This design was run with modified .lib files in place of the original ASAP7 PDK's. Gate delays, capacitances and power were changed (see the excerpt below), so these are not the results of the original ASAP7. The PDK's .lef, .gds and wire RC files are unchanged.

### src/rtl/pump_relay_controller_mini_pkg.sv
// Shared types and constants for the pump relay controller: state encoding,
// fault codes, volume step and the registered status payload.
package pump_relay_controller_mini_pkg;

    localparam int unsigned CLK_HZ  = 1_000_000;
    localparam int unsigned VOL_W   = 16;
    localparam int unsigned STALL_W = 21;
    localparam int unsigned FC_W    = 2;

    localparam logic [VOL_W-1:0] VOL_STEP = 16'd50;

    localparam logic [FC_W-1:0] FAULT_NONE       = 2'b00;
    localparam logic [FC_W-1:0] FAULT_STALL      = 2'b01;
    localparam logic [FC_W-1:0] FAULT_BAD_TARGET = 2'b10;

    typedef enum logic [1:0] {
        ST_IDLE    = 2'd0,
        ST_PUMPING = 2'd1,
        ST_DONE    = 2'd2,
        ST_FAULT   = 2'd3
    } pump_state_e;

    // Everything the controller reports, kept in one register.
    typedef struct packed {
        logic             relay_auto;
        logic             busy;
        logic             done;
        logic             fault;
        logic [FC_W-1:0]  fault_code;
        logic [VOL_W-1:0] delivered;
    } pump_status_t;

endpackage

### src/rtl/pump_relay_controller_mini_if.sv
// Operator/metering side of the pump relay controller: requests in, relay and status out.
interface pump_relay_controller_mini_if;
    import pump_relay_controller_mini_pkg::*;

    logic             start;
    logic             stop_req;
    logic [VOL_W-1:0] target_volume;
    logic [VOL_W-1:0] thetichdabom_mini;
    logic             relay_auto;
    logic             busy;
    logic             done;
    logic             fault;
    logic [FC_W-1:0]  fault_code;
    logic [VOL_W-1:0] delivered;

    modport master (
        output start, stop_req, target_volume, thetichdabom_mini,
        input  relay_auto, busy, done, fault, fault_code, delivered
    );

    modport slave (
        input  start, stop_req, target_volume, thetichdabom_mini,
        output relay_auto, busy, done, fault, fault_code, delivered
    );

endinterface

### src/rtl/pump_relay_controller_mini_stall_watchdog.sv
// Flags a stall when the volume count has not moved for STALL_CYCLES enabled cycles.
module pump_stall_watchdog
    import pump_relay_controller_mini_pkg::*;
#(
    parameter logic [STALL_W-1:0] STALL_CYCLES = 21'd1800000
) (
    input  logic             clk,
    input  logic             sw0,
    input  logic             enable,
    input  logic [VOL_W-1:0] value,
    output logic             stall
);

    localparam logic [STALL_W-1:0] STALL_LIM = STALL_CYCLES - 21'd1;

    logic [VOL_W-1:0]   prev_q;
    logic [STALL_W-1:0] cnt_q;
    logic [STALL_W-1:0] cnt_nxt;

    // Restart on disable or any movement of the count; saturate at the limit.
    always_comb begin
        cnt_nxt = cnt_q;
        if (!enable || (value != prev_q)) begin
            cnt_nxt = '0;
        end else if (cnt_q < STALL_LIM) begin
            cnt_nxt = cnt_q + 21'd1;
        end
    end

    // stall mirrors (cnt == STALL_CYCLES-1) but comes straight from a flop.
    always_ff @(posedge clk) begin
        if (sw0) begin
            prev_q <= '0;
            cnt_q  <= '0;
            stall  <= 1'b0;
        end else begin
            prev_q <= value;
            cnt_q  <= cnt_nxt;
            stall  <= enable && (cnt_nxt == STALL_LIM);
        end
    end

endmodule

### src/rtl/pump_relay_controller_mini.sv
// Closed-loop pump controller: energises the relay on a start edge and releases it
// when the delivered volume reaches the latched target, on operator stop or on stall.
module pump_relay_controller_mini
    import pump_relay_controller_mini_pkg::*;
#(
    parameter logic [STALL_W-1:0] STALL_CYCLES = 21'd1800000,
    parameter logic [VOL_W-1:0]   MAX_TARGET   = 16'd60000
) (
    input  logic                         clk,
    input  logic                         sw0,
    pump_relay_controller_mini_if.slave  bus
);

    pump_state_e      state_q;
    pump_state_e      state_nxt;
    logic             start_d;
    logic [VOL_W-1:0] target_lat;
    logic [VOL_W-1:0] target_nxt;
    logic [VOL_W-1:0] base_lat;
    logic [VOL_W-1:0] base_nxt;
    logic [FC_W-1:0]  code_nxt;
    logic [VOL_W-1:0] diff;
    logic             start_rise;
    logic             accept;
    logic             stall;
    pump_status_t     status_q;
    pump_status_t     status_nxt;

    assign start_rise = bus.start & ~start_d;
    assign accept     = start_rise & ~bus.stop_req;
    // Modular difference keeps delivered correct across counter wrap.
    assign diff       = bus.thetichdabom_mini - base_lat;

    pump_stall_watchdog #(
        .STALL_CYCLES (STALL_CYCLES)
    ) u_watchdog (
        .clk    (clk),
        .sw0    (sw0),
        .enable (status_q.busy),
        .value  (bus.thetichdabom_mini),
        .stall  (stall)
    );

    always_ff @(posedge clk) begin
        if (sw0) begin
            state_q    <= ST_IDLE;
            start_d    <= 1'b0;
            target_lat <= '0;
            base_lat   <= '0;
            status_q   <= '0;
        end else begin
            state_q    <= state_nxt;
            start_d    <= bus.start;
            target_lat <= target_nxt;
            base_lat   <= base_nxt;
            status_q   <= status_nxt;
        end
    end

    // Next state, latches and registered status.
    always_comb begin
        state_nxt  = state_q;
        target_nxt = target_lat;
        base_nxt   = base_lat;
        code_nxt   = status_q.fault_code;
        status_nxt = '0;

        case (state_q)
            ST_IDLE, ST_DONE: begin
                if (accept) begin
                    base_nxt = bus.thetichdabom_mini;
                    if (bus.target_volume > MAX_TARGET) begin
                        state_nxt = ST_FAULT;
                        code_nxt  = FAULT_BAD_TARGET;
                    end else begin
                        target_nxt = bus.target_volume;
                        state_nxt  = (bus.target_volume == '0) ? ST_DONE : ST_PUMPING;
                    end
                end
            end
            ST_PUMPING: begin
                if (bus.stop_req) begin
                    state_nxt = ST_IDLE;
                end else if (diff >= target_lat) begin
                    state_nxt = ST_DONE;
                end else if (stall) begin
                    state_nxt = ST_FAULT;
                    code_nxt  = FAULT_STALL;
                end
            end
            ST_FAULT: begin
                state_nxt = ST_FAULT;
            end
            default: begin
                state_nxt = ST_IDLE;
            end
        endcase

        status_nxt.relay_auto = (state_nxt == ST_PUMPING);
        status_nxt.busy       = (state_nxt == ST_PUMPING);
        status_nxt.done       = (state_nxt == ST_DONE);
        status_nxt.fault      = (state_nxt == ST_FAULT);
        status_nxt.fault_code = (state_nxt == ST_FAULT) ? code_nxt : FAULT_NONE;
        status_nxt.delivered  = (state_nxt == ST_IDLE) ? '0
                              : VOL_W'(bus.thetichdabom_mini - base_nxt);
    end

    assign bus.relay_auto = status_q.relay_auto;
    assign bus.busy       = status_q.busy;
    assign bus.done       = status_q.done;
    assign bus.fault      = status_q.fault;
    assign bus.fault_code = status_q.fault_code;
    assign bus.delivered  = status_q.delivered;

endmodule

### src/flat_wrapper.sv
// flat-port wrapper written by rule: the top's interface ports become plain ports
module pump_relay_controller_mini_flat import pump_relay_controller_mini_pkg::*;
#(
    parameter logic [STALL_W-1:0] STALL_CYCLES = 21'd1800000,
    parameter logic [VOL_W-1:0]   MAX_TARGET   = 16'd60000
)
  (clk, sw0, bus_start, bus_stop_req, bus_target_volume, bus_thetichdabom_mini, bus_relay_auto, bus_busy, bus_done, bus_fault, bus_fault_code, bus_delivered);
  pump_relay_controller_mini_if bus_i ();
  input  logic clk;
  input  logic sw0;
  input wire logic [$bits(bus_i.start)-1:0] bus_start;
  input wire logic [$bits(bus_i.stop_req)-1:0] bus_stop_req;
  input wire logic [$bits(bus_i.target_volume)-1:0] bus_target_volume;
  input wire logic [$bits(bus_i.thetichdabom_mini)-1:0] bus_thetichdabom_mini;
  output wire logic [$bits(bus_i.relay_auto)-1:0] bus_relay_auto;
  output wire logic [$bits(bus_i.busy)-1:0] bus_busy;
  output wire logic [$bits(bus_i.done)-1:0] bus_done;
  output wire logic [$bits(bus_i.fault)-1:0] bus_fault;
  output wire logic [$bits(bus_i.fault_code)-1:0] bus_fault_code;
  output wire logic [$bits(bus_i.delivered)-1:0] bus_delivered;
  assign bus_i.start = bus_start;
  assign bus_i.stop_req = bus_stop_req;
  assign bus_i.target_volume = bus_target_volume;
  assign bus_i.thetichdabom_mini = bus_thetichdabom_mini;
  assign bus_relay_auto = bus_i.relay_auto;
  assign bus_busy = bus_i.busy;
  assign bus_done = bus_i.done;
  assign bus_fault = bus_i.fault;
  assign bus_fault_code = bus_i.fault_code;
  assign bus_delivered = bus_i.delivered;
  pump_relay_controller_mini #(.STALL_CYCLES(STALL_CYCLES), .MAX_TARGET(MAX_TARGET)) u_core (.clk(clk), .sw0(sw0), .bus(bus_i));
endmodule
### config.mk
export PLATFORM = asap7
export DESIGN_NAME = pump_relay_controller_mini_flat
export DESIGN_NICKNAME = d
export VERILOG_FILES = /design/src/rtl/pump_relay_controller_mini_pkg.sv /design/src/rtl/pump_relay_controller_mini_if.sv /design/src/rtl/pump_relay_controller_mini_stall_watchdog.sv /design/src/rtl/pump_relay_controller_mini.sv /design/src/flat_wrapper.sv
export SDC_FILE = /design/constraint.sdc
export NUM_CORES = 1
export LEC_CHECK = 0
export ABC_AREA = 1
export BC_NLDM_LIB_FILES = /design/modified/asap7sc7p5t_AO_RVT_FF_nldm_211120.lib /design/modified/asap7sc7p5t_INVBUF_RVT_FF_nldm_220122.lib /design/modified/asap7sc7p5t_OA_RVT_FF_nldm_211120.lib /design/modified/asap7sc7p5t_SIMPLE_RVT_FF_nldm_211120.lib /design/modified/asap7sc7p5t_SEQ_RVT_FF_nldm_220123.lib
export BUFFER_PORTS_ARGS = -buffer_cell BUFx2_ASAP7_75t_R
export CAP_MARGIN = 20
export CORE_ASPECT_RATIO = 1.1
export CORE_MARGIN = 1
export CORE_UTILIZATION = 45
export CORNER = BC
export DETAILED_ROUTE_END_ITERATION = 6
export GPL_TIMING_DRIVEN = 0
export HOLD_SLACK_MARGIN = 3.0
export PLACE_DENSITY = 0.75
export SLEW_MARGIN = 20
export SYNTH_ARGS = -nofsm -noshare
export SYNTH_HDL_FRONTEND = slang
export SYNTH_HIERARCHICAL = 1
export SYNTH_MINIMUM_KEEP_SIZE = 0
export SYNTH_SLANG_ARGS = --single-unit
### constraint.sdc
# times in ps, capacitances in fF
create_clock -name clk -period 560 [get_ports clk]
set_clock_uncertainty 15 [all_clocks]
set_input_delay 28 -clock clk [delete_from_list [all_inputs] [get_ports clk]]
set_output_delay 28 -clock clk [all_outputs]
set_load 0.5 [all_outputs]
### asap7_excerpts/config.mk
# Some lines of asap7/config.mk
# The design's config.mk overrides what is set with ?=.
export DONT_USE_CELLS          = *x1p*_ASAP7* *xp*_ASAP7*
export DONT_USE_CELLS          += SDF* ICG*
export MIN_ROUTING_LAYER       ?= M2
export MIN_CLK_ROUTING_LAYER   ?= M4
export MAX_ROUTING_LAYER       ?= M7
### asap7_excerpts/tech.lef
# Some lines of asap7/lef/asap7_tech_1x_201209.lef
LAYER M1
  TYPE ROUTING ;
  DIRECTION VERTICAL ;
  PITCH 0.036 ;
  WIDTH 0.018 ;
END M1
LAYER M2
  TYPE ROUTING ;
  DIRECTION HORIZONTAL ;
  WIDTH 0.018 ;
  PITCH 0.045 0.036 ;
END M2
LAYER M3
  TYPE ROUTING ;
  DIRECTION VERTICAL ;
  PITCH 0.036 ;
  WIDTH 0.018 ;
END M3
LAYER M4
  TYPE ROUTING ;
  DIRECTION HORIZONTAL ;
  PITCH 0.048 ;
  WIDTH 0.024 ;
END M4
LAYER M5
  TYPE ROUTING ;
  DIRECTION VERTICAL ;
  PITCH 0.048 ;
  WIDTH 0.024 ;
END M5
LAYER M6
  TYPE ROUTING ;
  DIRECTION HORIZONTAL ;
  PITCH 0.064 ;
  WIDTH 0.032 ;
END M6
LAYER M7
  TYPE ROUTING ;
  DIRECTION VERTICAL ;
  PITCH 0.064 ;
  WIDTH 0.032 ;
  TYPE ROUTING ;
  DIRECTION VERTICAL ;
END M7
# Some lines of asap7/lef/asap7sc7p5t_28_R_1x_220121a.lef
SITE asap7sc7p5t
  CLASS CORE ;
  SIZE 0.054 BY 0.270 ;
END asap7sc7p5t
### asap7_excerpts/setRC.tcl
# Some lines of asap7/setRC.tcl
# kohm/um and fF/um, for estimates until the routed wires are extracted.
set_layer_rc -layer M2 -resistance 4.62311E-02 -capacitance 1.84542E-01
set_layer_rc -layer M3 -resistance 3.63251E-02 -capacitance 1.53955E-01
set_layer_rc -layer M4 -resistance 2.03083E-02 -capacitance 1.89434E-01
set_layer_rc -layer M5 -resistance 1.93005E-02 -capacitance 1.71593E-01
set_layer_rc -layer M6 -resistance 1.18619E-02 -capacitance 1.76146E-01
set_layer_rc -layer M7 -resistance 1.25311E-02 -capacitance 1.47030E-01
set_wire_rc -signal -resistance 3.23151E-02 -capacitance 1.73323E-01
set_wire_rc -clock -resistance 5.13971E-02 -capacitance 1.44549E-01
### asap7_excerpts/modified/cells.lib
/* modified .lib (not the original values) */
/* Excerpt of the modified library that the flow read. It holds, for a selection of cell families,
   the type with the most total area after synthesis (run 1). It also covers part of the worst setup
   path after layout (run 1). Delay tables are given for some arcs of that path, cut to the rows and
   columns near its slews and loads. Further tables are examples, with their first few index points
   only. Units and nominal conditions, the same in each file, are given once. Everything else is
   left out. */
/* /design/modified/asap7sc7p5t_AO_RVT_FF_nldm_211120.lib (modified) */
library (asap7sc7p5t_AO_RVT_FF_nldm_211120) {
  delay_model : table_lookup;
  capacitive_load_unit (1,ff);
  leakage_power_unit : "1pW";
  time_unit : "1ps";
  voltage_unit : "1V";
  input_threshold_pct_fall : 50;
  input_threshold_pct_rise : 50;
  nom_voltage : 0.77;
  output_threshold_pct_fall : 50;
  output_threshold_pct_rise : 50;
  slew_lower_threshold_pct_fall : 10;
  slew_lower_threshold_pct_rise : 10;
  slew_upper_threshold_pct_fall : 90;
  slew_upper_threshold_pct_rise : 90;
  lu_table_template (delay_template_7x7_x1) {
    variable_1 : input_net_transition;
    variable_2 : total_output_net_capacitance;
  }
  power_lut_template (power_template_7x7_x1) {
    variable_1 : input_transition_time;
    variable_2 : total_output_net_capacitance;
  }
  cell (AOI21x1_ASAP7_75t_R) {
    area : 0.11664;
    leakage_power () {
      value : 105.838;
    }
    pin (Y) {
      direction : output;
      function : "(!A1 * !B) + (!A2 * !B)";
      timing () {
        related_pin : "A2";
        timing_sense : negative_unate;
        timing_type : combinational;
        cell_rise (delay_template_7x7_x1) {
          index_1 ("10, 20");
          index_2 ("0.36, 0.72, 1.44, 2.88");
          values ( \
            "6.44541, 7.28363, 8.85012, 11.9195", \
            "7.79779, 8.78514, 10.595, 13.9132" \
          );
        }
      }
      internal_power () {
        related_pin : "B";
        when : "(!A1 * !A2)";
        rise_power (power_template_7x7_x1) {
          index_1 ("5, 10");
          index_2 ("0.36, 0.72");
          values ( \
            "0.321552, 0.326286", \
            "0.316141, 0.318767" \
          );
        }
      }
    }
    pin (A1) {
      direction : input;
      capacitance : 1.00423;
    }
    pin (A2) {
      direction : input;
      capacitance : 0.882714;
    }
    pin (B) {
      direction : input;
      capacitance : 1.00571;
    }
  }
}
/* /design/modified/asap7sc7p5t_INVBUF_RVT_FF_nldm_220122.lib (modified) */
library (asap7sc7p5t_INVBUF_RVT_FF_nldm_211120) {
  lu_table_template (delay_template_7x7_x1) {
    variable_1 : input_net_transition;
    variable_2 : total_output_net_capacitance;
  }
  cell (BUFx2_ASAP7_75t_R) {
    area : 0.0729;
    leakage_power () {
      value : 223.535;
    }
    pin (Y) {
      direction : output;
      function : "A";
      timing () {
        related_pin : "A";
        timing_sense : positive_unate;
        timing_type : combinational;
        cell_rise (delay_template_7x7_x1) {
          index_1 ("5, 10, 20, 40");
          index_2 ("1.44, 2.88, 5.76");
          values ( \
            "9.75308, 11.5108, 14.6276", \
            "10.925, 12.6782, 15.797", \
            "13.0019, 14.7442, 17.855", \
            "15.8215, 17.6198, 20.7409" \
          );
        }
      }
    }
    pin (A) {
      direction : input;
      capacitance : 0.403929;
    }
  }
  cell (INVx1_ASAP7_75t_R) {
    area : 0.04374;
    leakage_power () {
      value : 75.6696;
    }
    pin (Y) {
      direction : output;
      function : "!A";
      timing () {
        related_pin : "A";
        timing_sense : negative_unate;
        timing_type : combinational;
        cell_rise (delay_template_7x7_x1) {
          index_1 ("10, 20");
          index_2 ("1.44, 2.88");
          values ( \
            "6.57931, 9.44115", \
            "8.66595, 12.0557" \
          );
        }
      }
    }
    pin (A) {
      direction : input;
      capacitance : 0.533298;
    }
  }
}
/* /design/modified/asap7sc7p5t_OA_RVT_FF_nldm_211120.lib (modified) */
library (asap7sc7p5t_OA_RVT_FF_nldm_211120) {
  lu_table_template (delay_template_7x7_x1) {
    variable_1 : input_net_transition;
    variable_2 : total_output_net_capacitance;
  }
  cell (OAI21x1_ASAP7_75t_R) {
    area : 0.11664;
    leakage_power () {
      value : 236.262;
    }
    pin (Y) {
      direction : output;
      function : "(!A1 * !A2) + (!B)";
      timing () {
        related_pin : "A2";
        timing_sense : negative_unate;
        timing_type : combinational;
        cell_rise (delay_template_7x7_x1) {
          index_1 ("5, 10");
          index_2 ("1.44, 2.88");
          values ( \
            "9.78541, 13.5899", \
            "11.0225, 14.8439" \
          );
        }
      }
    }
    pin (A1) {
      direction : input;
      capacitance : 0.991368;
    }
    pin (A2) {
      direction : input;
      capacitance : 0.863136;
    }
    pin (B) {
      direction : input;
      capacitance : 1.10311;
    }
  }
}
/* /design/modified/asap7sc7p5t_SIMPLE_RVT_FF_nldm_211120.lib (modified) */
library (asap7sc7p5t_SIMPLE_RVT_FF_nldm_250407) {
  lu_table_template (delay_template_7x7) {
    variable_1 : input_net_transition;
    variable_2 : total_output_net_capacitance;
  }
  power_lut_template (power_template_7x7) {
    variable_1 : input_transition_time;
    variable_2 : total_output_net_capacitance;
  }
  cell (AND2x2_ASAP7_75t_R) {
    area : 0.08748;
    cell_leakage_power : 143.482;
    leakage_power () {
      value : 143.482;
    }
    pin (Y) {
      direction : output;
      function : "(A * B)";
      internal_power () {
        related_pin : "B";
        rise_power (power_template_7x7) {
          index_1 ("5, 10");
          index_2 ("1.44, 2.88");
          values ( \
            "0.473529, 0.489342", \
            "0.466368, 0.48019" \
          );
        }
      }
    }
    pin (A) {
      direction : input;
      capacitance : 0.52594;
    }
    pin (B) {
      direction : input;
      capacitance : 0.53662;
    }
  }
  cell (AND3x1_ASAP7_75t_R) {
    area : 0.08748;
    pin (Y) {
      direction : output;
      function : "(A * B * C)";
      timing () {
        related_pin : "B";
        timing_sense : positive_unate;
        timing_type : combinational;
        cell_rise (delay_template_7x7) {
          index_1 ("5, 10, 20");
          index_2 ("0.72, 1.44, 2.88");
          values ( \
            "13.0826, 15.1141, 18.5842", \
            "13.8205, 15.8462, 19.3197", \
            "15.2719, 17.3087, 20.7893" \
          );
        }
      }
    }
    pin (A) {
      direction : input;
      capacitance : 0.607589;
    }
    pin (B) {
      direction : input;
      capacitance : 0.569576;
    }
    pin (C) {
      direction : input;
      capacitance : 0.600238;
    }
  }
  cell (FAx1_ASAP7_75t_R) {
    area : 0.20412;
    cell_leakage_power : 280.68;
    leakage_power () {
      value : 280.68;
    }
    pin (CON) {
      direction : output;
      function : "(!A * !B) + (!A * !CI) + (!B * !CI)";
    }
    pin (SN) {
      direction : output;
      function : "(A * B * !CI) + (A * !B * CI) + (!A * B * CI) + (!A * !B * !CI)";
      timing () {
        related_pin : "CI";
        timing_sense : non_unate;
        timing_type : combinational;
        cell_fall (delay_template_7x7) {
          index_1 ("5, 10, 20");
          index_2 ("2.88, 5.76, 11.52");
          values ( \
            "70.4906, 117.606, 211.592", \
            "72.4716, 119.709, 213.789", \
            "76.5051, 123.826, 217.936" \
          );
        }
      }
    }
    pin (A) {
      direction : input;
      capacitance : 1.85938;
    }
    pin (B) {
      direction : input;
      capacitance : 2.0402;
    }
    pin (CI) {
      direction : input;
      capacitance : 1.50267;
    }
  }
  cell (NAND2x1_ASAP7_75t_R) {
    area : 0.08748;
    cell_leakage_power : 135.092;
    leakage_power () {
      value : 135.092;
    }
    pin (Y) {
      direction : output;
      function : "(!A) + (!B)";
      timing () {
        related_pin : "A";
        timing_sense : negative_unate;
        timing_type : combinational;
        cell_rise (delay_template_7x7) {
          index_1 ("5, 10");
          index_2 ("0.72, 1.44");
          values ( \
            "10.0814, 12.6844", \
            "12.2122, 14.8307" \
          );
        }
      }
    }
    pin (A) {
      direction : input;
      capacitance : 1.11135;
    }
    pin (B) {
      direction : input;
      capacitance : 1.11297;
    }
  }
  cell (NOR2x1_ASAP7_75t_R) {
    area : 0.08748;
    cell_leakage_power : 70.6443;
    leakage_power () {
      value : 70.6443;
    }
    pin (Y) {
      direction : output;
      function : "(!A * !B)";
      timing () {
        related_pin : "B";
        timing_sense : negative_unate;
        timing_type : combinational;
        cell_fall (delay_template_7x7) {
          index_1 ("10, 20, 40");
          index_2 ("0.72, 1.44, 2.88, 5.76");
          values ( \
            "9.07999, 11.6126, 16.1014, 24.8063", \
            "11.2772, 14.6259, 19.9812, 28.8145", \
            "14.2287, 18.5816, 25.6095, 36.5492" \
          );
        }
      }
    }
    pin (A) {
      direction : input;
      capacitance : 0.81708;
    }
    pin (B) {
      direction : input;
      capacitance : 0.828143;
    }
  }
  cell (OR2x2_ASAP7_75t_R) {
    area : 0.08748;
    cell_leakage_power : 234.958;
    leakage_power () {
      value : 234.958;
    }
    pin (Y) {
      direction : output;
      function : "(A) + (B)";
      timing () {
        related_pin : "A";
        timing_sense : positive_unate;
        timing_type : combinational;
        cell_rise (delay_template_7x7) {
          index_1 ("5, 10");
          index_2 ("1.44, 2.88");
          values ( \
            "13.5695, 15.807", \
            "15.0522, 17.2839" \
          );
        }
      }
    }
    pin (A) {
      direction : input;
      capacitance : 0.442072;
    }
    pin (B) {
      direction : input;
      capacitance : 0.440472;
    }
  }
  cell (XOR2x2_ASAP7_75t_R) {
    area : 0.16038;
    cell_leakage_power : 274.433;
    leakage_power () {
      value : 274.433;
    }
    pin (Y) {
      direction : output;
      function : "(A * !B) + (!A * B)";
      timing () {
        related_pin : "A";
        timing_sense : non_unate;
        timing_type : combinational;
        cell_rise (delay_template_7x7) {
          index_1 ("5, 10, 20");
          index_2 ("1.44, 2.88");
          values ( \
            "26.0527, 28.9684", \
            "27.7076, 30.628", \
            "30.5857, 33.5086" \
          );
        }
      }
    }
    pin (A) {
      direction : input;
      capacitance : 0.936076;
    }
    pin (B) {
      direction : input;
      capacitance : 1.01684;
    }
  }
}
/* /design/modified/asap7sc7p5t_SEQ_RVT_FF_nldm_220123.lib (modified) */
library (asap7sc7p5t_SEQ_RVT_FF_nldm_220123) {
  lu_table_template (delay_template_7x7) {
    variable_1 : input_net_transition;
    variable_2 : total_output_net_capacitance;
  }
  power_lut_template (passive_power_template_7x1) {
    variable_1 : input_transition_time;
  }
  cell (DFFHQNx1_ASAP7_75t_R) {
    area : 0.2916;
    leakage_power () {
      value : 381.266;
    }
    pin (QN) {
      direction : output;
      function : "IQN";
      timing () {
        related_pin : "CLK";
        timing_sense : non_unate;
        timing_type : rising_edge;
        cell_rise (delay_template_7x7) {
          index_1 ("5, 10, 20");
          index_2 ("0.72, 1.44");
          values ( \
            "39.1557, 43.02", \
            "40.9802, 44.7984", \
            "43.9544, 47.821" \
          );
        }
      }
    }
    pin (CLK) {
      direction : input;
      capacitance : 0.480249;
      internal_power () {
        when : "(!D * !QN)";
        fall_power (passive_power_template_7x1) {
          index_1 ("5, 10, 20");
          values ( \
            "0.576651, 0.571996, 0.567854" \
          );
        }
      }
    }
    pin (D) {
      direction : input;
      capacitance : 0.571642;
    }
    ff (IQN,IQNN) {
      clocked_on : "CLK";
      next_state : "!D";
    }
  }
}
# results with the modified .lib
# Cells and area after synthesis (run 1), for the excerpt's cell types
synth_cell_usage:
  columns: ["cell", "n", "area_um2"]
  rows:
  - ["DFFHQNx1", 94, 27.410]
  - ["AOI21x1", 106, 12.364]
  - ["AND2x2", 108, 9.448]
  - ["INVx1", 196, 8.573]
  - ["OAI21x1", 66, 7.698]
  - ["NOR2x1", 56, 4.899]
  - ["AND3x1", 49, 4.287]
  - ["XOR2x2", 17, 2.726]
  - ["NAND2x1", 17, 1.487]
  - ["BUFx2", 18, 1.312]
  - ["OR2x2", 6, 0.525]
  - ["FAx1", 1, 0.204]
  - ["types not in the excerpt (26)", 176, 22.993]
  - ["total", 910, 103.926]

# Cell delays on the worst setup path of the routed design (run 1)
# With extracted wires. A load is pins plus wire; the timer also models wire resistance, so a delay can differ from the table's value at that load.
layout_path_start:
  kind: "reg2reg"
  launch_clk_at_ps: 36.9
layout_arcs:
  columns: ["cell", "arc", "edge_in_out", "wire_delay_in_ps", "in_slew_ps", "fanout", "output_load_fF", "arc_delay_ps"]
  rows:
  - ["DFFHQNx1", "CLK->QN", "rise->rise", 0.0, 19.4, 1, 0.42, 42.2]
  - ["BUFx2", "A->Y", "rise->rise", 0.0, 12.0, 4, 4.07, 14.3]
  - ["NOR2x1", "B->Y", "rise->fall", 0.2, 11.9, 2, 1.69, 12.9]
  - ["INVx1", "A->Y", "fall->rise", 0.1, 18.9, 1, 1.58, 8.7]
  - ["FAx1", "CI->SN", "rise->fall", 0.1, 10.8, 3, 3.08, 75.3]
  - ["OA21x2", "A2->Y", "fall->fall", 0.4, 84.6, 1, 1.03, 33.5]
  - ["AOI22x1", "A1->Y", "fall->rise", 0.1, 9.7, 1, 1.14, 9.5]
  - ["AOI21x1", "A1->Y", "rise->fall", 0.1, 19.9, 1, 1.13, 8.9]
  - ["AOI21x1", "A2->Y", "fall->rise", 0.1, 10.6, 1, 0.67, 7.2]
  - ["AND3x1", "B->Y", "rise->rise", 0.1, 8.3, 1, 0.92, 14.1]
  - ["AOI21x1", "A2->Y", "rise->fall", 0.0, 8.0, 1, 1.20, 6.3]
  - ["OAI21x1", "A2->Y", "fall->rise", 0.2, 8.4, 3, 2.46, 13.2]
  - ["AND3x1", "A->Y", "rise->rise", 0.2, 20.5, 3, 3.31, 21.9]
  - ["NOR2x2", "B->Y", "rise->fall", 0.3, 19.2, 2, 1.71, 11.8]
  - ["AOI21x1", "A2->Y", "fall->rise", 0.1, 19.4, 1, 1.04, 9.5]
  - ["OAI21x1", "A2->Y", "rise->fall", 0.1, 11.1, 8, 8.73, 22.7]
  - ["BUFx6f", "A->Y", "fall->fall", 2.7, 48.0, 10, 10.83, 18.1]
  - ["AOI21x1", "A2->Y", "fall->rise", 4.4, 18.4, 1, 0.95, 9.1]
layout_capture:
  arrival_time_ps: 385.5
  t_required_ps: 572.6
  path_slack_ps: 187.1

# results with the modified .lib
==> results of run 1 <==
## metal layers
layer  up-vias  global-route usage, %
M1        3208                      -
M2        4023                   19.3
M3         253                   19.0
M4          46                   1.40
M5           0                   2.32
M6           0                      0
M7           -                      0
## power breakdown
part | switching, mW | total [mW] | leakage [nW] | internal (mW)
clock network | 0.101 | 0.139 | 3.86 | 0.0386
logic | 0.123 | 0.227 | 112 | 0.104
registers | 0.00911 | 0.224 | 38.7 | 0.215
total | 0.233 | 0.591 | 154 | 0.358
## synthesized netlist by cell type (all sizes together)
master / instances
NOR3: 3
INV: 203
DFFHQN: 94
AND2: 119
OR2: 6
OAI21: 66
FA: 1
AO21: 13
AOI211: 23
OA22: 2
OR3: 1
AND3: 51
AND5: 3
AOI21: 106
NOR2: 64
XNOR2: 9
BUF: 26
OA21: 47
AOI221: 1
AOI22: 11
AO22: 2
XOR2: 23
AO31: 3
AND4: 11
OAI22: 2
OA211: 1
NAND2: 19
## logic make-up (layout without fill, tap and decap cells)
kind of cell | count (synthesis) | count (layout) | synth area share [%]
AOI/OAI and AO/OA | 277 | 277 | 32.2
xor gates and xnor gates | 32 | 32 | 5.02
adders and majority gates | 1 | 1 | 0.196
buffers and inverters | 229 | 387 | 11.0
DFF | 94 | 94 | 26.4
and+or+nand+nor | 277 | 277 | 25.2
## state kept, by name, summed over array words and instances (netlist names)
name / cells
u_core/target_lat: 16
u_core/bus.fault_code: 2
u_core/bus.fault: 1
u_core/bus.busy: 1
u_core/bus.done: 1
u_core/state_q: 2
u_core/start_d: 1
u_core/base_lat: 16
u_core/bus.delivered: 16
u_core/u_watchdog/prev_q: 16
u_core/u_watchdog/stall: 1
u_core/u_watchdog/cnt_q: 21
## repair_timing
item	in CTS	in global routing
hold buffers	80	5
setup endpoints to repair	0	0
endpoints found under the hold margin	62	5
## worst min path at each step
stage / startpoint / end / slack [ps]
CTS: bus_target_volume[1] / u_core/target_lat[1] / 3
detailed placement: bus_start / u_core/start_d / 20
floorplan: sw0 / u_core/state_q[0] / 9
global placement: bus_start / u_core/start_d / 21
global route: bus_target_volume[9] / u_core/target_lat[9] / 3
finish: bus_target_volume[1] / u_core/target_lat[1] / 5
## worst register-to-register path: stages (launching register included)
cell and delay, ps:
DFFHQNx1 42, BUFx2 14, NOR2x1 13, INVx1 9, FAx1 75, OA21x2 34, AOI22x1 10, AOI21x1 9
AOI21x1 7, AND3x1 14, AOI21x1 6, OAI21x1 13, AND3x1 22, NOR2x2 12, AOI21x1 10, OAI21x1 23
BUFx6f 21, AOI21x1 14
## area by class of cell
class,count,area [um^2]
Tap cell,116,3.38
Buffer,26,2.42
Fill cell,1258,105
Timing Repair Buffer,142,10.4
Sequential cell,94,27.4
Clock inverter,7,1.91
Clock buffer,9,0.919
Inverter,203,9.01
Multi-Input combinational cell,587,65.1
==> run summary, run 1 <==
status: finished, final reports clean
CP Cell Sequence: BUFx2 -> NOR2x1 -> INVx1 -> FAx1 -> OA21x2 -> AOI22x1 -> AOI21x1 -> AOI21x1 -> AND3x1 -> AOI21x1 -> OAI21x1 -> AND3x1 -> NOR2x2 -> AOI21x1 -> OAI21x1 -> BUFx6f -> AOI21x1
antenna-violating nets left: 0
crit path to: u_core/bus.delivered[15]
#FFs+latches synth: 94
Slew Limit Fails: 0
RSZ-0062 raised after global routing: no
Critical R2R Launch: u_core/base_lat[0]
dpl cells: 1083
row count: 58
TritonCTS clock tree: done
fin worst setup slack: 187 ps
post-CTS setup buffers: 0
M4 routed WL: 103 um
minimum clock period: 373 ps
post-CTS sizing: 0
top layer in use: M5
cells taking the most area after synthesis: DFFHQNx1, AOI21x1, AND2x2
Largest delay share family, worst path: compound AO/OA/AOI/OAI gates
Core Region: 226 um^2
Final Hold Violating Endpoints: 0
top cell type by total area after synthesis: DFFHQNx1
final wirelength: 2040 um
worst-skew pair later-pin latency: 37 ps
Seq/Total Area, Yosys: 26.4%
CP Max Fanout: 10
clock root buffer: BUFx4
reg-to-reg endpoint: u_core/bus.delivered[15]
CP Launch Type: register
Worst setup startpoint: u_core/base_lat[0]
die height: 17.9 um
share of layout cells above drive strength 1: 38.2%
Yosys cell types: 38
Post-Syn Instances: 910
worst hold path cell count: 4
Total GRT Usage: 8.70%
Worst path most repeated cell: AOI21x1
Tightest Pin Transition: 87.0 ps
most frequent cells in the layout: INVx1, BUFx2, AND2x2
pin count of the biggest net entering global routing: 20
Setup violations, final: 0
WHS: 5.13 ps
Starting Density: 46.0%
LEAKAGE: 154 nW
Tcrit/Tclk final: 66.6%
DR pass1 iterations: 3
Final #Nets: 1100
Rel. slew slack: 72.8%
Util after Layout: 53.4%
Worst R2R Path Depth: 17
most common cell after layout, fill and taps aside: INVx1
Vias/cell: 6.36
pre-CTS setup slack: 190 ps
Max VDD drop: 0.00140 V
CTS max path bufs: 2
vias: 7530
M2 WL: 801 um
WS Path Type: register to register
post-synth top area share: 26.4%
vias in the first global route: 7175
total power: 0.591 mW
n_diodes: 0
R2R Setup Slk: 187 ps
Max Freq: 2680 MHz
first-pass GRT wire length: 3310 um
CP endpoint kind: register
Final Instance Count excl. Fillers: 1184
RePlAce Congestion: 0.581
area delta synth->final: 15.9%
Num CTS Buffers: 9
DIE WIDTH: 16.5 um
M3 Routed Length: 1080 um
yosys warns: 34
drt initial violations: 81
CP Data Arrival Time: 385 ps
# IOs: 58
syn nets: 947
post-DP HPWL: 1640 um
Post-Synthesis Cell Area: 104 um^2
die area: 296 um^2
Mapped Avg Cell Area: 0.114 um^2
CP bufs+invs: 3
Sink Count: 94
worst path required time: 573 ps
DRC: 0
H-tree depth: 3
Routed WL per cell: 1.72 um
Remaining Overflow, GRT: 0
Critical Path Max Stage Delay: 75 ps
Clock transition at path regs: 19 ps
setup TNS: 0 ps
# port buffers: 57
number of max-cap violations: 0
placed cell areas: 111 um^2
pwr/cell area: 4900 mW/mm^2
Hold Path Class: primary input to register
critical path's slowest cell: FAx1
Critical Path Stages: 17
final instance area: 120 um^2
Power figures use the tool's default switching activity.
==> inputs of run 2 (changes only) <==
==> constraint.sdc (replaced) <==
# times in ps, capacitances in fF
create_clock -name clk -period 380 [get_ports clk]
set_clock_uncertainty 15 [all_clocks]
set_input_delay 19 -clock clk [delete_from_list [all_inputs] [get_ports clk]]
set_output_delay 19 -clock clk [all_outputs]
set_load 0.5 [all_outputs]
# results with the modified .lib
==> run 2 against run 1 <==
Hold slack got worse by 0.25 ps. Clock-buffer cell count unchanged. Via count grew 3.6%. Final cell count increased by 4.1%. Die area did not move. Total power increased by 49%. Design area grew 3.0%. Non-clock buffer count grew 49. Wire length up 2.6%. Critical path type unchanged. Critical endpoint unchanged. Largest power group unchanged.
==> run summary, run 2 (same netlist as run 1, synthesis figures left out) <==
Worst R2R Path Depth: 17 (unchanged)
die area: 296 um^2 (unchanged)
Routed WL per cell: 1.69 um (-1.5%)
max FFs per register: 21 (unchanged)
area delta synth->final: 19.4%
global-route M3 utilization: 19.6% (+0.64 points)
Rel. slew slack: 80.6% (+7.8 points)
CP endpoint kind: register
worst path required time: 393 ps (-180 ps)
final wirelength: 2090 um (+2.6%)
Remaining Overflow, GRT: 0 (unchanged)
DRC: 0 (unchanged)
Max Freq: 2850 MHz (+6.3%)
Total GRT Usage: 8.91% (+0.20 points)
Final #Nets: 1149 (+4.5%)
first-pass GRT wire length: 3400 um (+2.7%)
drt initial violations: 72 (-11%)
Most flops, register: u_core/u_watchdog/cnt_q
critical path's slowest cell: DFFHQNx1
total power: 0.881 mW (+49%)
RePlAce Congestion: 0.581 (unchanged)
H-tree depth: 3 (unchanged)
CP Data Arrival Time: 363 ps (-22 ps)
Hold Path Class: primary input to register
vias in the first global route: 7387 (+3.0%)
GRT M2 Usage: 19.8% (+0.42 points)
status: finished, final reports clean
Worst path most repeated cell: AOI21x1
DIE WIDTH: 16.5 um (unchanged)
CP Launch Type: register
vias: 7803 (+3.6%)
GR peak layer: M2
share of layout cells above drive strength 1: 40.9% (+2.7 points)
# port buffers: 57 (unchanged)
Core Region: 226 um^2 (unchanged)
CTS max path bufs: 2 (unchanged)
Slew Limit Fails: 0 (unchanged)
Max VDD drop: 0.00208 V (+48%)
Final Hold Violating Endpoints: 0 (unchanged)
Tcrit/Tclk final: 92.3% (+26 points)
setup TNS: 0 ps (unchanged)
number of max-cap violations: 0 (unchanged)
RSZ-0062 raised after global routing: no
dpl cells: 1083 (unchanged)
most frequent cells in the layout: BUFx2, INVx1, AND2x2
LEAKAGE: 160 nW (+3.8%)
post-DP HPWL: 1640 um (unchanged)
WS Path Type: register to register
minimum clock period: 351 ps (-22.2 ps)
Setup violations, final: 0 (unchanged)
most common cell after layout, fill and taps aside: BUFx2
pwr/cell area: 7100 mW/mm^2 (+45%)
DR pass1 iterations: 3 (unchanged)
CP Max Fanout: 10 (unchanged)
Starting Density: 46.0% (unchanged)
Critical Path Max Stage Delay: 42 ps (-33 ps)
worst hold path cell count: 6 (+2)
Vias/cell: 6.33 (-0.49%)
Final Instance Count excl. Fillers: 1233 (+4.1%)
Tightest Pin Transition: 62.2 ps (-24.8 ps)
row count: 58 (unchanged)
pin count of the biggest net entering global routing: 20 (unchanged)
Clock transition at path regs: 20 ps (about the same)
worst-skew pair later-pin latency: 37 ps (about the same)
CP Cell Sequence: BUFx2 -> NOR2x1 -> INVx1 -> FAx1 -> AO21x1 -> AOI21x1 -> XOR2x2 -> OR2x2 -> AND3x1 -> AOI21x1 -> OAI21x1 -> AND3x1 -> NOR2x2 -> AOI21x1 -> OAI21x1 -> BUFx6f -> AOI21x1
clock root buffer: BUFx4
die height: 17.9 um (unchanged)
Sink Count: 94 (unchanged)
TritonCTS clock tree: done
# IOs: 58 (unchanged)
antenna-violating nets left: 0 (unchanged)
n_diodes: 0 (unchanged)
post-CTS sizing: 0 (unchanged)
M4 GRT Util: 1.32% (-0.081 points)
Num CTS Buffers: 9 (unchanged)
[run 2: changes by cell type in the layout (fill, tap and decap cells not counted)]
| cell | delta |
|---|---|
| BUFx2 | +47 |
| BUFx3 | +2 |
[run 2: repair_timing]
| action | in CTS | in global routing |
|---|---|---|
| endpoints found under the hold margin | 78 | 2 |
| setup buffers | 0 | 2 |
| setup endpoints to repair | 0 | 9 |
| hold buffers | 130 | 2 |
[run 2: critical path: cells and delay by family, from the launching register on]
kind,cells,cell delay [ps]
AOI/OAI and AO/OA,7,98
xor gates and xnor gates,1,35
adders and majority gates,1,26
buffers and inverters,3,42
DFF,1,42
and+or+nand+nor,5,74
[run 2: path summary, 6_finish.rpt]
check | start | endpoint | slack [ps]
setup reg to reg | u_core/base_lat[0] | u_core/bus.delivered[15] | 29
setup / recovery | u_core/base_lat[0] | u_core/bus.delivered[15] | 29
hold / removal | bus_thetichdabom_mini[14] | u_core/base_lat[14] | 5
hold reg to reg | u_core/base_lat[15] | u_core/base_lat[15] | 25
[run 2: cell type report]
cell class	instances	area (um^2)
plain buffers	26	2.42
clock buffers	9	0.919
clock inverters	7	1.91
fillers	1256	102
inverters	203	9.01
multi-input cells	587	65.1
flip-flops and latches	94	27.4
well taps	116	3.38
repair buffers	191	14.0
[run 2: power breakdown]
| group | leakage (nW) | internal (mW) | total [mW] | switching [mW] |
|---|---|---|---|---|
| registers | 38.7 | 0.316 | 0.330 | 0.0135 |
| logic | 118 | 0.161 | 0.345 | 0.184 |
| clock network | 3.86 | 0.0568 | 0.206 | 0.149 |
[run 2: per-stage QoR]
step	utilization, %	worst slack, ps	hold slack [ps]	cell area, um^2
global route	55.0	17.2	3.14	124
CTS	54.8	13.4	3.08	124
detailed placement	49.4	9.77	11.5	111
floorplan	-	44.8	0.305	104
global placement	49.4	11.7	11.5	111
finish	55.0	29.3	4.87	124
[run 2: routing by layer]
layer | up-vias | wire length (um)
M4 | 51 | 98
M2 | 4183 | 826
M6 | 0 | 0
M1 | 3306 | -
M5 | 0 | 46
M7 | - | 0
M3 | 263 | 1120
==> inputs of run 3 (changes only) <==
--- a/config.mk
+++ b/config.mk
@@ -11,12 +11,12 @@
 export CAP_MARGIN = 20
 export CORE_ASPECT_RATIO = 1.1
 export CORE_MARGIN = 1
-export CORE_UTILIZATION = 45
+export CORE_UTILIZATION = 40
 export CORNER = BC
 export DETAILED_ROUTE_END_ITERATION = 6
 export GPL_TIMING_DRIVEN = 0
 export HOLD_SLACK_MARGIN = 3.0
-export PLACE_DENSITY = 0.75
+export PLACE_DENSITY = 0.7
 export SLEW_MARGIN = 20
 export SYNTH_ARGS = -nofsm -noshare
 export SYNTH_HDL_FRONTEND = slang
# results with the modified .lib
==> run 3 against run 2 <==
First-iteration DRC count up 2.8%. Utilization down 6.8 points. Die area grew 11%. Largest cell class unchanged.
==> run summary, run 3 (same netlist as run 1, synthesis figures left out) <==
Critical R2R Launch: u_core/base_lat[0]
area delta synth->final: 19.1%
M2 WL: 870 um (+5.3%)
CP Max Fanout: 10 (unchanged)
DRC: 0 (unchanged)
worst path required time: 392 ps (about the same)
status: finished, final reports clean
Total GRT Usage: 8.11% (-0.80 points)
Core Region: 257 um^2 (+14%)
Final #Nets: 1141 (-0.70%)
CP Cell Sequence: BUFx2 -> NOR2x1 -> INVx1 -> FAx1 -> AO21x1 -> AOI21x1 -> XOR2x2 -> OR2x2 -> AND3x1 -> AOI21x1 -> OAI21x1 -> AND3x1 -> NOR2x2 -> AOI21x1 -> OAI21x1 -> BUFx6f -> AOI21x1
Max Freq: 2850 MHz (-0.22%)
Setup violations, final: 0 (unchanged)
# port buffers: 57 (unchanged)
RePlAce Congestion: 0.572 (-1.7%)
WS Path Type: register to register
RSZ-0062 raised after global routing: no
n_diodes: 0 (unchanged)
worst hold start: bus_thetichdabom_mini[3]
LEAKAGE: 160 nW (about the same)
Num CTS Buffers: 9 (unchanged)
die height: 18.9 um (+5.4%)
first-pass GRT wire length: 3480 um (+2.4%)
pre-CTS setup slack: 11.7 ps (+1.88 ps)
CP Data Arrival Time: 363 ps (about the same)
antenna-violating nets left: 0 (unchanged)
final instance area: 124 um^2 (-0.28%)
Hold Path Class: primary input to register
vias: 7760 (-0.55%)
pwr/cell area: 7300 mW/mm^2 (+2.8%)
fillers: 1361 (+8.4%)
Slew Limit Fails: 0 (unchanged)
M4 routed WL: 97 um (-1.0%)
DR pass1 iterations: 4 (+1)
Critical Path Max Stage Delay: 42 ps (about the same)
post-DP HPWL: 1660 um (+1.3%)
CTS max path bufs: 2 (unchanged)
final wirelength: 2140 um (+2.5%)
fin worst setup slack: 28.6 ps (-0.758 ps)
reg-to-reg endpoint: u_core/bus.delivered[8]
Tcrit/Tclk final: 92.5% (+0.20 points)
Max VDD drop: 0.00246 V (+19%)
# IOs: 58 (unchanged)
clock root buffer: BUFx4
R2R Setup Slk: 29 ps (about the same)
dpl cells: 1091 (+0.74%)
post-CTS sizing: 0 (unchanged)
row count: 62 (+6.9%)
pin count of the biggest net entering global routing: 18 (-10%)
register area: 27.4 um^2 (unchanged)
worst-skew pair later-pin latency: 38 ps (about the same)
DIE WIDTH: 17.4 um (+5.3%)
drt initial violations: 74 (+2.8%)
max FFs per register: 21 (unchanged)
Most flops, register: u_core/u_watchdog/cnt_q
Starting Density: 40.5% (-5.5 points)
Rel. slew slack: 80.0% (-0.59 points)
Routed WL per cell: 1.74 um (+2.5%)
number of max-cap violations: 0 (unchanged)
H-tree depth: 3 (unchanged)
TritonCTS clock tree: done
vias in the first global route: 7399 (+0.16%)
Final Instance Count excl. Fillers: 1233 (unchanged)
Worst path most repeated cell: AOI21x1
Vias/cell: 6.29 (-0.55%)
CP Launch Type: register
most common cell after layout, fill and taps aside: BUFx2
minimum clock period: 351 ps (+0.758 ps)
Sink Count: 94 (unchanged)
Remaining Overflow, GRT: 0 (unchanged)
most frequent cells in the layout: BUFx2, INVx1, AND2x2
critical path's slowest cell: DFFHQNx1
placed cell areas: 112 um^2 (+0.21%)
setup TNS: 0 ps (unchanged)
worst hold path cell count: 4 (-2)
area of the multi-input gates: 65.1 um^2 (unchanged)
Min-Delay Endpoint: u_core/base_lat[3]
Final Hold Violating Endpoints: 0 (unchanged)
M3 Routed Length: 1130 um (+0.98%)
Util after Layout: 48.2% (-6.8 points)
Tightest Pin Transition: 64.1 ps (+1.89 ps)
CP endpoint kind: register
Clock transition at path regs: 18 ps (-2 ps)
die area: 328 um^2 (+11%)
share of layout cells above drive strength 1: 40.5% (-0.43 points)
Worst R2R Path Depth: 17 (unchanged)
==> run 3: worst max-delay path by stage <==
stage	startpoint	to
2_1_floorplan	u_core/base_lat[0]	u_core/bus.delivered[7]
5_1_grt	u_core/base_lat[0]	u_core/bus.delivered[8]
3_3_place_gp	u_core/base_lat[0]	u_core/bus.delivered[10]
6_report	u_core/base_lat[0]	u_core/bus.delivered[8]
3_5_place_dp	u_core/base_lat[0]	u_core/bus.delivered[10]
4_1_cts	u_core/base_lat[0]	u_core/bus.delivered[8]
==> run 3: timing repair <==
action                                 in CTS  in global routing
setup endpoints to repair                   0                  9
setup buffers                               0                  2
endpoints found under the hold margin      77                  1
hold buffers                              123                  1
==> run 3: routing by layer <==
metal | share of wire [%] | vias to the layer above | global-route usage (%)
M2 | 41 | 4195 | 18.3
M5 | 2.1 | 0 | 1.69
M7 | 0 | - | 0
M4 | 4.5 | 46 | 1.48
M1 | - | 3290 | -
M3 | 53 | 229 | 17.6
M6 | 0 | 0 | 0
==> run 3: power by group <==
group	switching, mW	leakage, nW	internal [mW]
clock	0.141	4.82	0.0881
sequential	0.0132	38.7	0.317
combinational	0.185	117	0.160
total	0.338	160	0.565
==> run 3: cell type report <==
| cell class | count | area share [%] |
|---|---|---|
| multi-input cells | 587 | 52.6 |
| repair buffers | 183 | 10.8 |
| flip-flops and latches | 94 | 22.2 |
| inverters | 203 | 7.28 |
| clock buffers | 11 | 1.28 |
| plain buffers | 26 | 1.96 |
| clock inverters | 5 | 1.00 |
| well taps | 124 | 2.92 |
==> run 3: stage by stage <==
step	hold WS, ps	power (mW)
6_report	3.49	0.903
5_1_grt	3.00	0.934
4_1_cts	3.05	0.903
3_5_place_dp	11.5	0.662
3_3_place_gp	11.5	0.659
2_1_floorplan	0.305	0.611
==> run 3: worst max-delay path: cells and delay by family, from the launching register on <==
family / cells / cell delay, ps
compound gates: 7 / 100
simple gates: 5 / 75
flops: 1 / 42
buf+inv: 3 / 42
xor+xnor: 1 / 35
fa+ha+maj: 1 / 27
